**src/rtl/calc_cmd_sequencer.sv**
```systemverilog
// calc_cmd_sequencer: accepts one (A, B, opcode) command, replays it to the
// 8-bit calculator as load_a -> load_b -> load_opcode -> execute, waits
// RESULT_LAT cycles, then returns result and zero flag on a response port.
module calc_cmd_sequencer #(
   parameter int RESULT_LAT = 1
) (
   input  logic       clk,
   input  logic       rst,
   input  logic       cmd_valid,
   output logic       cmd_ready,
   input  logic [7:0] cmd_a,
   input  logic [7:0] cmd_b,
   input  logic [2:0] cmd_op,
   output logic [7:0] calc_input,
   output logic       calc_load_a,
   output logic       calc_load_b,
   output logic [2:0] calc_opcode,
   output logic       calc_load_opcode,
   output logic       calc_execute,
   input  logic [7:0] calc_result,
   input  logic       calc_zero,
   output logic       rsp_valid,
   input  logic       rsp_ready,
   output logic [7:0] rsp_result,
   output logic       rsp_zero,
   output logic [2:0] rsp_op,
   output logic       busy,
   output logic [7:0] done_count
);

   // The wait counter is 4 bits wide, so only 1..15 is meaningful.
   if ((RESULT_LAT < 1) || (RESULT_LAT > 15)) begin : g_bad_result_lat
      $error("calc_cmd_sequencer: RESULT_LAT must be within 1..15");
   end

   localparam logic [3:0] LP_LAT = 4'(RESULT_LAT);

   typedef enum logic [2:0] {
      S_IDLE    = 3'd0,
      S_LOAD_A  = 3'd1,
      S_LOAD_B  = 3'd2,
      S_LOAD_OP = 3'd3,
      S_EXEC    = 3'd4,
      S_WAIT    = 3'd5,
      S_RESP    = 3'd6
   } state_t;

   state_t     r_state;
   state_t     w_next;
   logic       r_run_en;      // low during reset and the first edge after it
   logic [7:0] r_a;
   logic [7:0] r_b;
   logic [2:0] r_op;
   logic [3:0] r_cnt;
   logic       r_load_a;
   logic       r_load_b;
   logic       r_load_op;
   logic       r_exec;
   logic [7:0] r_input;
   logic       r_rsp_valid;
   logic [7:0] r_rsp_result;
   logic       r_rsp_zero;
   logic [7:0] r_done;
   logic       w_cmd_ready;
   logic       w_cmd_fire;
   logic       w_wait_done;
   logic [7:0] w_input_nxt;

   assign w_cmd_ready = (r_state == S_IDLE) && r_run_en;
   assign w_cmd_fire  = cmd_valid && w_cmd_ready;
   assign w_wait_done = (r_state == S_WAIT) && (r_cnt == 4'd1);

   // Next-state decode for the fixed strobe sequence.
   always_comb begin
      w_next = r_state;
      case (r_state)
         S_IDLE: begin
            if (w_cmd_fire) begin
               w_next = S_LOAD_A;
            end else begin
               w_next = S_IDLE;
            end
         end
         S_LOAD_A:  w_next = S_LOAD_B;
         S_LOAD_B:  w_next = S_LOAD_OP;
         S_LOAD_OP: w_next = S_EXEC;
         S_EXEC:    w_next = S_WAIT;
         S_WAIT: begin
            if (w_wait_done) begin
               w_next = S_RESP;
            end else begin
               w_next = S_WAIT;
            end
         end
         S_RESP: begin
            if (rsp_ready) begin
               w_next = S_IDLE;
            end else begin
               w_next = S_RESP;
            end
         end
         default:   w_next = S_IDLE;
      endcase
   end

   // Data bus value for the coming cycle: A is taken straight from the
   // command port because it is captured on the same edge.
   always_comb begin
      w_input_nxt = 8'd0;
      case (w_next)
         S_LOAD_A: w_input_nxt = cmd_a;
         S_LOAD_B: w_input_nxt = r_b;
         default:  w_input_nxt = 8'd0;
      endcase
   end

   // State register, command capture, registered strobes and response.
   always_ff @(posedge clk or posedge rst) begin
      if (rst) begin
         r_state      <= S_IDLE;
         r_run_en     <= 1'b0;
         r_a          <= 8'd0;
         r_b          <= 8'd0;
         r_op         <= 3'd0;
         r_cnt        <= 4'd0;
         r_load_a     <= 1'b0;
         r_load_b     <= 1'b0;
         r_load_op    <= 1'b0;
         r_exec       <= 1'b0;
         r_input      <= 8'd0;
         r_rsp_valid  <= 1'b0;
         r_rsp_result <= 8'd0;
         r_rsp_zero   <= 1'b0;
         r_done       <= 8'd0;
      end else begin
         r_state   <= w_next;
         r_run_en  <= 1'b1;
         r_load_a  <= (w_next == S_LOAD_A);
         r_load_b  <= (w_next == S_LOAD_B);
         r_load_op <= (w_next == S_LOAD_OP);
         r_exec    <= (w_next == S_EXEC);
         r_input   <= w_input_nxt;
         if (w_cmd_fire) begin
            r_a  <= cmd_a;
            r_b  <= cmd_b;
            r_op <= cmd_op;
         end
         if (r_state == S_EXEC) begin
            r_cnt <= LP_LAT;
         end else if (r_state == S_WAIT) begin
            r_cnt <= r_cnt - 4'd1;
         end
         if (w_wait_done) begin
            r_rsp_valid  <= 1'b1;
            r_rsp_result <= calc_result;
            r_rsp_zero   <= calc_zero;
         end else if ((r_state == S_RESP) && rsp_ready) begin
            r_rsp_valid <= 1'b0;
            r_done      <= r_done + 8'd1;
         end
      end
   end

   assign cmd_ready        = w_cmd_ready;
   assign calc_input       = r_input;
   assign calc_load_a      = r_load_a;
   assign calc_load_b      = r_load_b;
   assign calc_opcode      = r_op;
   assign calc_load_opcode = r_load_op;
   assign calc_execute     = r_exec;
   assign rsp_valid        = r_rsp_valid;
   assign rsp_result       = r_rsp_result;
   assign rsp_zero         = r_rsp_zero;
   assign rsp_op           = r_op;
   assign busy             = (r_state != S_IDLE);
   assign done_count       = r_done;

endmodule
```
**config.mk**
```make
export PLATFORM = asap7
export DESIGN_NAME = calc_cmd_sequencer
export DESIGN_NICKNAME = d
export VERILOG_FILES = /design/src/rtl/calc_cmd_sequencer.sv
export SDC_FILE = /design/constraint.sdc
export NUM_CORES = 1
export LEC_CHECK = 0
export BUFFER_PORTS_ARGS = -buffer_cell BUFx3_ASAP7_75t_R
export CORE_MARGIN = 2.5
export CORE_UTILIZATION = 40
export CORNER = TC
export DETAILED_ROUTE_END_ITERATION = 8
export GPL_ROUTABILITY_DRIVEN = 1
export GPL_TIMING_DRIVEN = 0
export PLACE_DENSITY_LB_ADDON = 0.2
export REMOVE_ABC_BUFFERS = 1
export SYNTH_ARGS = -nofsm -noshare
export SYNTH_HDL_FRONTEND = slang
export SYNTH_SLANG_ARGS = --single-unit
```
**constraint.sdc**
```tcl
# times in ps, capacitances in fF
create_clock -name clk -period 280 [get_ports clk]
set_input_delay 28 -clock clk [delete_from_list [all_inputs] [get_ports clk]]
set_output_delay 28 -clock clk [all_outputs]
set_load 10 [all_outputs]
```
==> run metrics, run 1 <==
status=finished, final reports clean; post-synthesis area per instance=0.1516 um2; CP Max Fanout=19; final setup vio count=0; core area=77.45 um2; Min Clock Period, post-route=271.9 ps; placed insts=384; Worst setup EP type=register; Setup crit start=r_state[0]; die footprint=196.1 um2; Leak=0.03337 uW; Primary FF master, synth=DFFASRHQNx1; Num CTS Buffers=5; worst-margin pin slew=90.59 ps; Worst Setup Start Kind=register; largest family of logic cells by synthesized area=compound AO/OA/AOI/OAI gates; setup slack after layout=8.071 ps; WL/cell=1.639 um; Max IR drop VDD=0.006449 V; Seq cells post-synth=49; Adder-Cell Fraction of Synth Area=0; Clock Pin Slew Worst Setup and Hold Paths=43 ps; Final Hold Vio Count=0; Remaining Overflow, GRT=0; PD cells=25990 nW/um2; CP Data Required Time=322 ps; via count=2451; Critical path buffers and inverters=2; clock sink count=49; DR DRC count=0; H-tree levels=2; Netlist cell types=25; Starting Density=0.4189; Yosys warnings=1; Slew Limit Fails=0; hold_sp=rsp_ready; M2 Wirelength=245 um; critical path type=register to register; DR WL M3=371 um; RD Place Congestion=0.5255; Seq/Total Area, Yosys=0.5726; Global Route Usage Sum=0.04762; max incr delay on CP=88 ps; Nets=419; I/O pins=70; Clock Path Buffers=2; num rows=32; MaxCap Viol Count=0; pre-CTS WS=-46.65 ps; share of layout cells above drive strength 1=0.4871; WHS=6.343 ps; number of antenna-violating nets in the routed design=0; Syn Inst Count=214; fmax=3677 MHz; CP max stage cell=DFFASRHQNx1; Clock Root Buffer=BUFx2; DRT Pass-1 Iters=2; largest net degree at the start of global routing=31; Post-Syn Area=32.44 um2; Largest delay share family, worst path=flip-flops; worst hold path class=input port to register; XOR/XNOR share of the synthesized area=0.03101; Worst Skew=6.617 ps; Clk Latency, worst-skew pair=58 ps; DIE WIDTH=14.01 um; Arr. time, crit path=314 ps; post-synthesis compound-gate area fraction=0.1474; worst r2r src=r_state[0]; Die Y-Extent=14.01 um; DR iter-0 viols=67; area grow syn2layout=45.17%; Tcrit/Tclk final=0.9712; vias in the first global route=2445; Rel. slew slack=0.7169; DP HPWL=552.1 um; Async SR Flop Fraction=1.000; port bufs=69; cells along the critical path=BUFx3, OR5x2, BUFx6f, NAND2x1, OA21x2; M4 WL post-DR=63 um; Routed Wire Length=741 um; fin cells=452; unrepaired setup endpoints after global routing=yes; antenna cells=0; simple-gate share of the synthesized area=0.1429; Vias/cell=5.423; first-pass GRT wire length=1206 um; CTS tree=built
worst reg2reg max path, stage delays in order, from the launching register on:
cell         delay (ps)
DFFASRHQNx1          88
BUFx3                40
OR5x2                56
BUFx6f               26
NAND2x1              25
OA21x2               23
state kept, by name, indices dropped and copies added, names as in the netlist:
register / count
calc_execute: 1
calc_input: 8
calc_load_a: 1
calc_load_b: 1
calc_load_opcode: 1
calc_opcode: 3
done_count: 8
r_b: 8
r_cnt: 4
r_run_en: 1
r_state: 3
rsp_result: 8
rsp_valid: 1
rsp_zero: 1
cells in the final DEF (no fill, tap or decap):
master       Yosys  layout
AO221x1          2       2
BUFx6f           1       1
OAI21x1          4       4
OR3x2            1       1
OR5x1            3       1
OR3x1            5       5
OR2x2           13      13
BUFx16f          0       1
NOR2x2           0       1
BUFx3            4      74
AO21x1           4       4
OR4x1            4       4
OR5x2            0       2
AND2x2           3       3
BUFx2            8      59
OAI22x1          2       2
TIEHIx1          1      50
INVx2            0       3
BUFx10           0       1
AO32x1           8       8
AND3x1           3       3
XNOR2x2          3       3
NAND3x2          1       1
DFFASRHQNx1     49      49
OA21x2          24      24
INVx3            0       2
NAND3x1          1       1
NOR2x1           4       3
XNOR2x1          3       3
INVx1           53      50
NAND2x1         10      10
through the flow:
step	util	power (uW)	TNS, ps	cell area (um2)
after floorplan	-	930.0	-537.1	33.50
after global placement	0.5346	1090	-897.4	41.41
after detailed placement	0.5390	1097	-893.6	41.74
after CTS	0.6066	1235	0	46.98
after global routing	0.6081	1270	-1.864	47.09
final	0.6081	1224	0	47.09
logic make-up (layout without fill, tap and decap cells):
family	Yosys count	count (layout)
compound gates	44	44
flops	49	49
simple gates	48	48
xor+xnor	6	6
buf+inv	66	191
other cells	1	50
power breakdown:
part	switching, uW	total, uW	internal (uW)
Sequential	64.5	399	335
Combinational	453	722	269
Clock	66.6	103	36.3
path summary, 6_finish.rpt:
kind,endpoint,slack [ps],cells past startpoint
max,rsp_result[0],8,5
min reg2reg,rsp_valid,56,1
max in group asynchronous,calc_input[0],190,5
max reg2reg,rsp_result[0],8,5
min in group asynchronous,rsp_result[6],14,4
min,r_state[1],6,4
cells in the mapped netlist (all sizes together) (3+ instances only):
library cell  number  share of area
INV               53          0.071
DFFASRHQN         49           0.57
OA21              24          0.076
BUF               13          0.033
OR2               13          0.035
NAND2             10          0.027
AO32               8          0.029
OR3                6          0.017
XNOR2              6          0.031
AO21               4          0.011
NOR2               4          0.011
OAI21              4          0.014
OR4                4          0.013
AND2               3         0.0081
AND3               3         0.0081
OR5                3          0.011
repair_timing:
action,4_1_cts,5_1_grt
hold buffers,54,0
setup buffers,5,1
hold endpoints to repair,49,0
resized for setup,3,2
setup endpoints to repair,30,1
pin swaps,1,1
layout make-up:
class	instances	area, um2
clock buffer	6	0.5686
timing repair buffer	130	10.88
sequential	49	18.57
inverter	53	2.362
fill	438	30.36
clock inverter	2	0.1458
multi-input combinational	98	10.51
tie	50	2.187
tap	64	1.866
metal layers:
layer  share of wire  track usage
M7                 0            0
M6                 0            0
M5             0.082      0.02360
M4             0.085      0.01874
M3              0.50      0.09848
M2              0.33      0.09138
(Power assumes the default switching activity.)
==> run 2: changes to the inputs <==
SLEW_MARGIN = 20   (was unset)
clock period = 330 ps   (was 280 ps; I/O delays follow)
==> run metrics, run 2 (same netlist as run 1, synthesis figures left out) <==
status=finished, final reports clean; CP Max Fanout=10; Rel. slew slack=0.6980; H-tree levels=2; hold_sp=calc_result[1]; num rows=32; area grow syn2layout=40.45%; I/O pins=70; Die Y-Extent=14.01 um; MaxCap Viol Count=0; DR DRC count=0; placed insts=385; leading cell type in the layout, fill and taps excluded=BUFx3; worst hold path class=input port to register; DR iter-0 viols=37; antenna cells=0; final setup vio count=0; critical path type=register to output port; M2 Wirelength=249 um; commonest non-fill, non-tap cells in the layout=BUFx3 (71), INVx1 (52), TIEHIx1 (50), DFFASRHQNx1 (49), BUFx2 (41); setup slack after layout=18.85 ps; clock sink count=49; Num CTS Buffers=5; Worst Hold Endpoint=rsp_result[1]; Clock Path Buffers=2; core area=77.45 um2; Worst Hold Depth=3; Global Route Usage Sum=0.04527; via count=2379; share of layout cells above drive strength 1=0.4484; Worst setup EP type=output port; utilization after layout=0.5883; DRT Pass-1 Iters=4; Fin Setup TNS=0 ps; die footprint=196.1 um2; Reg2Reg Depth=4; PD cells=22630 nW/um2; Worst Skew=7.001 ps; Leak=0.03152 uW; CP Data Required Time=297 ps; Clk Latency, worst-skew pair=58 ps; Arr. time, crit path=278 ps; first-pass GRT wire length=1145 um; number of antenna-violating nets in the routed design=0; Clock Root Buffer=BUFx2; worst r2r src=r_state[1]; vias in the first global route=2300; M4 WL post-DR=53 um; Nets=399; fin cells=432; Starting Density=0.4189; CTS tree=built; fmax=3214 MHz; unrepaired setup endpoints after global routing=no; port bufs=69; Max IR drop VDD=0.005309 V; DR WL M3=336 um; WHS=3.509 ps; RD Place Congestion=0.5255; Remaining Overflow, GRT=0; Clock Pin Slew Worst Setup and Hold Paths=47 ps; reg2reg setup slack=19 ps; DIE WIDTH=14.01 um; Worst Setup Start Kind=register; Slew Limit Fails=0; Tcrit/Tclk final=0.9429; largest net degree at the start of global routing=20; WL/cell=1.664 um; Final Hold Vio Count=0; Routed Wire Length=719 um; pre-CTS WS=3.129 ps; Vias/cell=5.507; Min Clock Period, post-route=311.2 ps; Worst R2R End=rsp_result[7]; DP HPWL=557.7 um; worst-margin pin slew=96.63 ps
## run 2: changes by cell type in the layout (fill, tap and decap cells not counted), sizes merged
cell	previous run	this run
BUF	136	116
## run 2: timing repair
action	CTS	global route
endpoints found under the hold margin	36	2
endpoints found under the setup margin	8	2
gates resized for setup	1	0
setup buffers	0	3
hold buffers	34	2
cloned	0	0
## run 2: where the power goes
part / leakage, uW / internal, uW / switching (uW)
sequential: 0.00855 / 284 / 55.7
clock: 0.000801 / 30.8 / 56.8
combinational: 0.0222 / 224 / 380
total: 0.0315 / 538 / 493
## run 2: per-stage QoR
stage	total power, uW	cell area (um2)
after detailed placement	930.7	41.89
after CTS	1031	45.10
after global placement	924.7	41.41
final	1031	45.56
after floorplan	789.1	33.50
after global routing	1068	45.56
## run 2: final cells by class
type                            count  area [um2]
Clock buffer                        6      0.5686
Clock inverter                      2      0.1458
Fill cell                         436       31.89
Inverter                           53       2.333
Multi-Input combinational cell     98       10.44
Sequential cell                    49       18.57
Tap cell                           64       1.866
Tie cell                           50       2.187
Timing Repair Buffer              110       9.448
## run 2: metal layers
layer  up-vias  global-route usage  share of wire
M1         919                   -              -
M7           -                   0              0
M5           6             0.02873           0.11
M2        1270             0.08869           0.35
M4          67             0.01753          0.074
M6           0                   0              0
M3         117             0.08761           0.47
## run 2: worst max path at each step
stage	startpoint	end	depth (start not counted)
6_report	r_state[1]	cmd_ready	3
5_1_grt	r_state[1]	cmd_ready	3
3_5_place_dp	r_state[1]	rsp_result[1]	4
4_1_cts	r_state[0]	cmd_ready	3
2_1_floorplan	r_state[0]	calc_opcode[0]	4
3_3_place_gp	r_state[1]	rsp_result[6]	4
## run 2: critical path, cell delays in order, from the launching register on
cell	delay [ps]
DFFASRHQNx1	100
NAND3x2	36
NOR2x1	38
BUFx3	43
==> run 3: changes to the inputs <==
GPL_TIMING_DRIVEN = unset   (was 0)
==> run metrics, run 3 (same netlist as run 1, synthesis figures left out) <==
Vias/cell=5.436; CP Max Fanout=10; Max IR drop VDD=0.004707 V; critical path type=register to output port; leading cell type in the layout, fill and taps excluded=BUFx3; die footprint=196.1 um2; WL/cell=1.680 um; Num CTS Buffers=5; fmax=3171 MHz; total power=1027 uW; Clock Path Buffers=2; DR iter-0 viols=33; largest net degree at the start of global routing=50; Clock Pin Slew Worst Setup and Hold Paths=47 ps; DP HPWL=543.8 um; unrepaired setup endpoints after global routing=no; Nets=407; Rel. slew slack=0.3516; MaxCap Viol Count=0; worst-margin pin slew=207.5 ps; placed insts=387; vias in the first global route=2269; num rows=32; utilization after layout=0.5902; worst hold path class=input port to register; Remaining Overflow, GRT=0; PD cells=22470 nW/um2; via count=2392; Fin Setup TNS=0 ps; area grow syn2layout=40.90%; Tcrit/Tclk final=0.9556; placed cell area=41.77 um2; Worst Skew=6.347 ps; Leak=0.03150 uW; Worst setup EP type=output port; first-pass GRT wire length=1153 um; CP Data Required Time=297 ps; RD Place Congestion=0.5116; Final Hold Vio Count=0; Routed Wire Length=739 um; core area=77.45 um2; clock sink count=49; Clock Root Buffer=BUFx2; post-route cell area=45.71 um2; CTS tree=built; share of layout cells above drive strength 1=0.4574; Arr. time, crit path=282 ps; Die Y-Extent=14.01 um; Worst Setup Start Kind=register; H-tree levels=2; status=finished, final reports clean; final setup vio count=0; port bufs=69; Min Clock Period, post-route=315.3 ps; commonest non-fill, non-tap cells in the layout=BUFx3 (75), INVx1 (52), TIEHIx1 (50), DFFASRHQNx1 (49), BUFx2 (48); post-CTS sizing=0; antenna cells=0; DRT Pass-1 Iters=2; number of antenna-violating nets in the routed design=0; I/O pins=70; Slew Limit Fails=0; Global Route Usage Sum=0.04585; fin cells=440; Clk Latency, worst-skew pair=58 ps; DR DRC count=0; DIE WIDTH=14.01 um; Starting Density=0.4189
## run 3: changes by cell type in the layout (fill, tap and decap cells not counted), sizes merged
| cell | before | now |
|---|---|---|
| BUF | 116 | 123 |
| INV | 55 | 56 |
## run 3: final timing paths
check	startpoint	endpoint	slack, ps	depth (start not counted)
setup / recovery	r_state[1]	cmd_ready	15	3
hold / removal	calc_zero	rsp_zero	4	3
setup reg to reg	r_state[1]	rsp_result[3]	40	5
hold reg to reg	rsp_valid	rsp_valid	55	1
max in group asynchronous	rst	calc_input[0]	272	2
min in group asynchronous	rst	rsp_result[6]	15	2
## run 3: layer usage
metal  up-vias  GRT usage  wire length [um]
M1         935          -                 -
M2        1238    0.09089               250
M3         162    0.09159               352
M4          55    0.01813                70
M5           2    0.02380                65
M6           0          0                 0
M7           -          0                 0
## run 3: metrics by stage
step / hold slack, ps / worst slack, ps
floorplan: 43.09 / 24.17
global placement: 56.78 / 58.49
detailed placement: 57.33 / 52.71
CTS: 0.09714 / 6.637
global route: -0.2087 / 1.761
finish: 3.787 / 14.67
## run 3: final cells by class
type / count / area [um2]
tie: 50 / 2.187
timing repair buffer: 118 / 9.696
clock buffer: 5 / 0.3645
multi-input combinational: 98 / 10.42
clock inverter: 3 / 0.2624
sequential: 49 / 18.57
fill: 432 / 31.74
inverter: 53 / 2.333
tap: 64 / 1.866
## run 3: what timing repair did
item,in CTS,in global routing
setup buffers,0,2
hold buffers,34,9
setup endpoints to repair,0,1
hold endpoints to repair,26,9
## run 3: worst max-delay path: stages (launching register included)
cell and delay, ps:
DFFASRHQNx1 101, NAND3x2 37, NOR2x1 39, BUFx3 43
## run 3: power breakdown
part	total (uW)	switching, uW	internal (uW)
combinational	604	379	225
sequential	342	58.5	284
clock	80.3	59.9	20.5
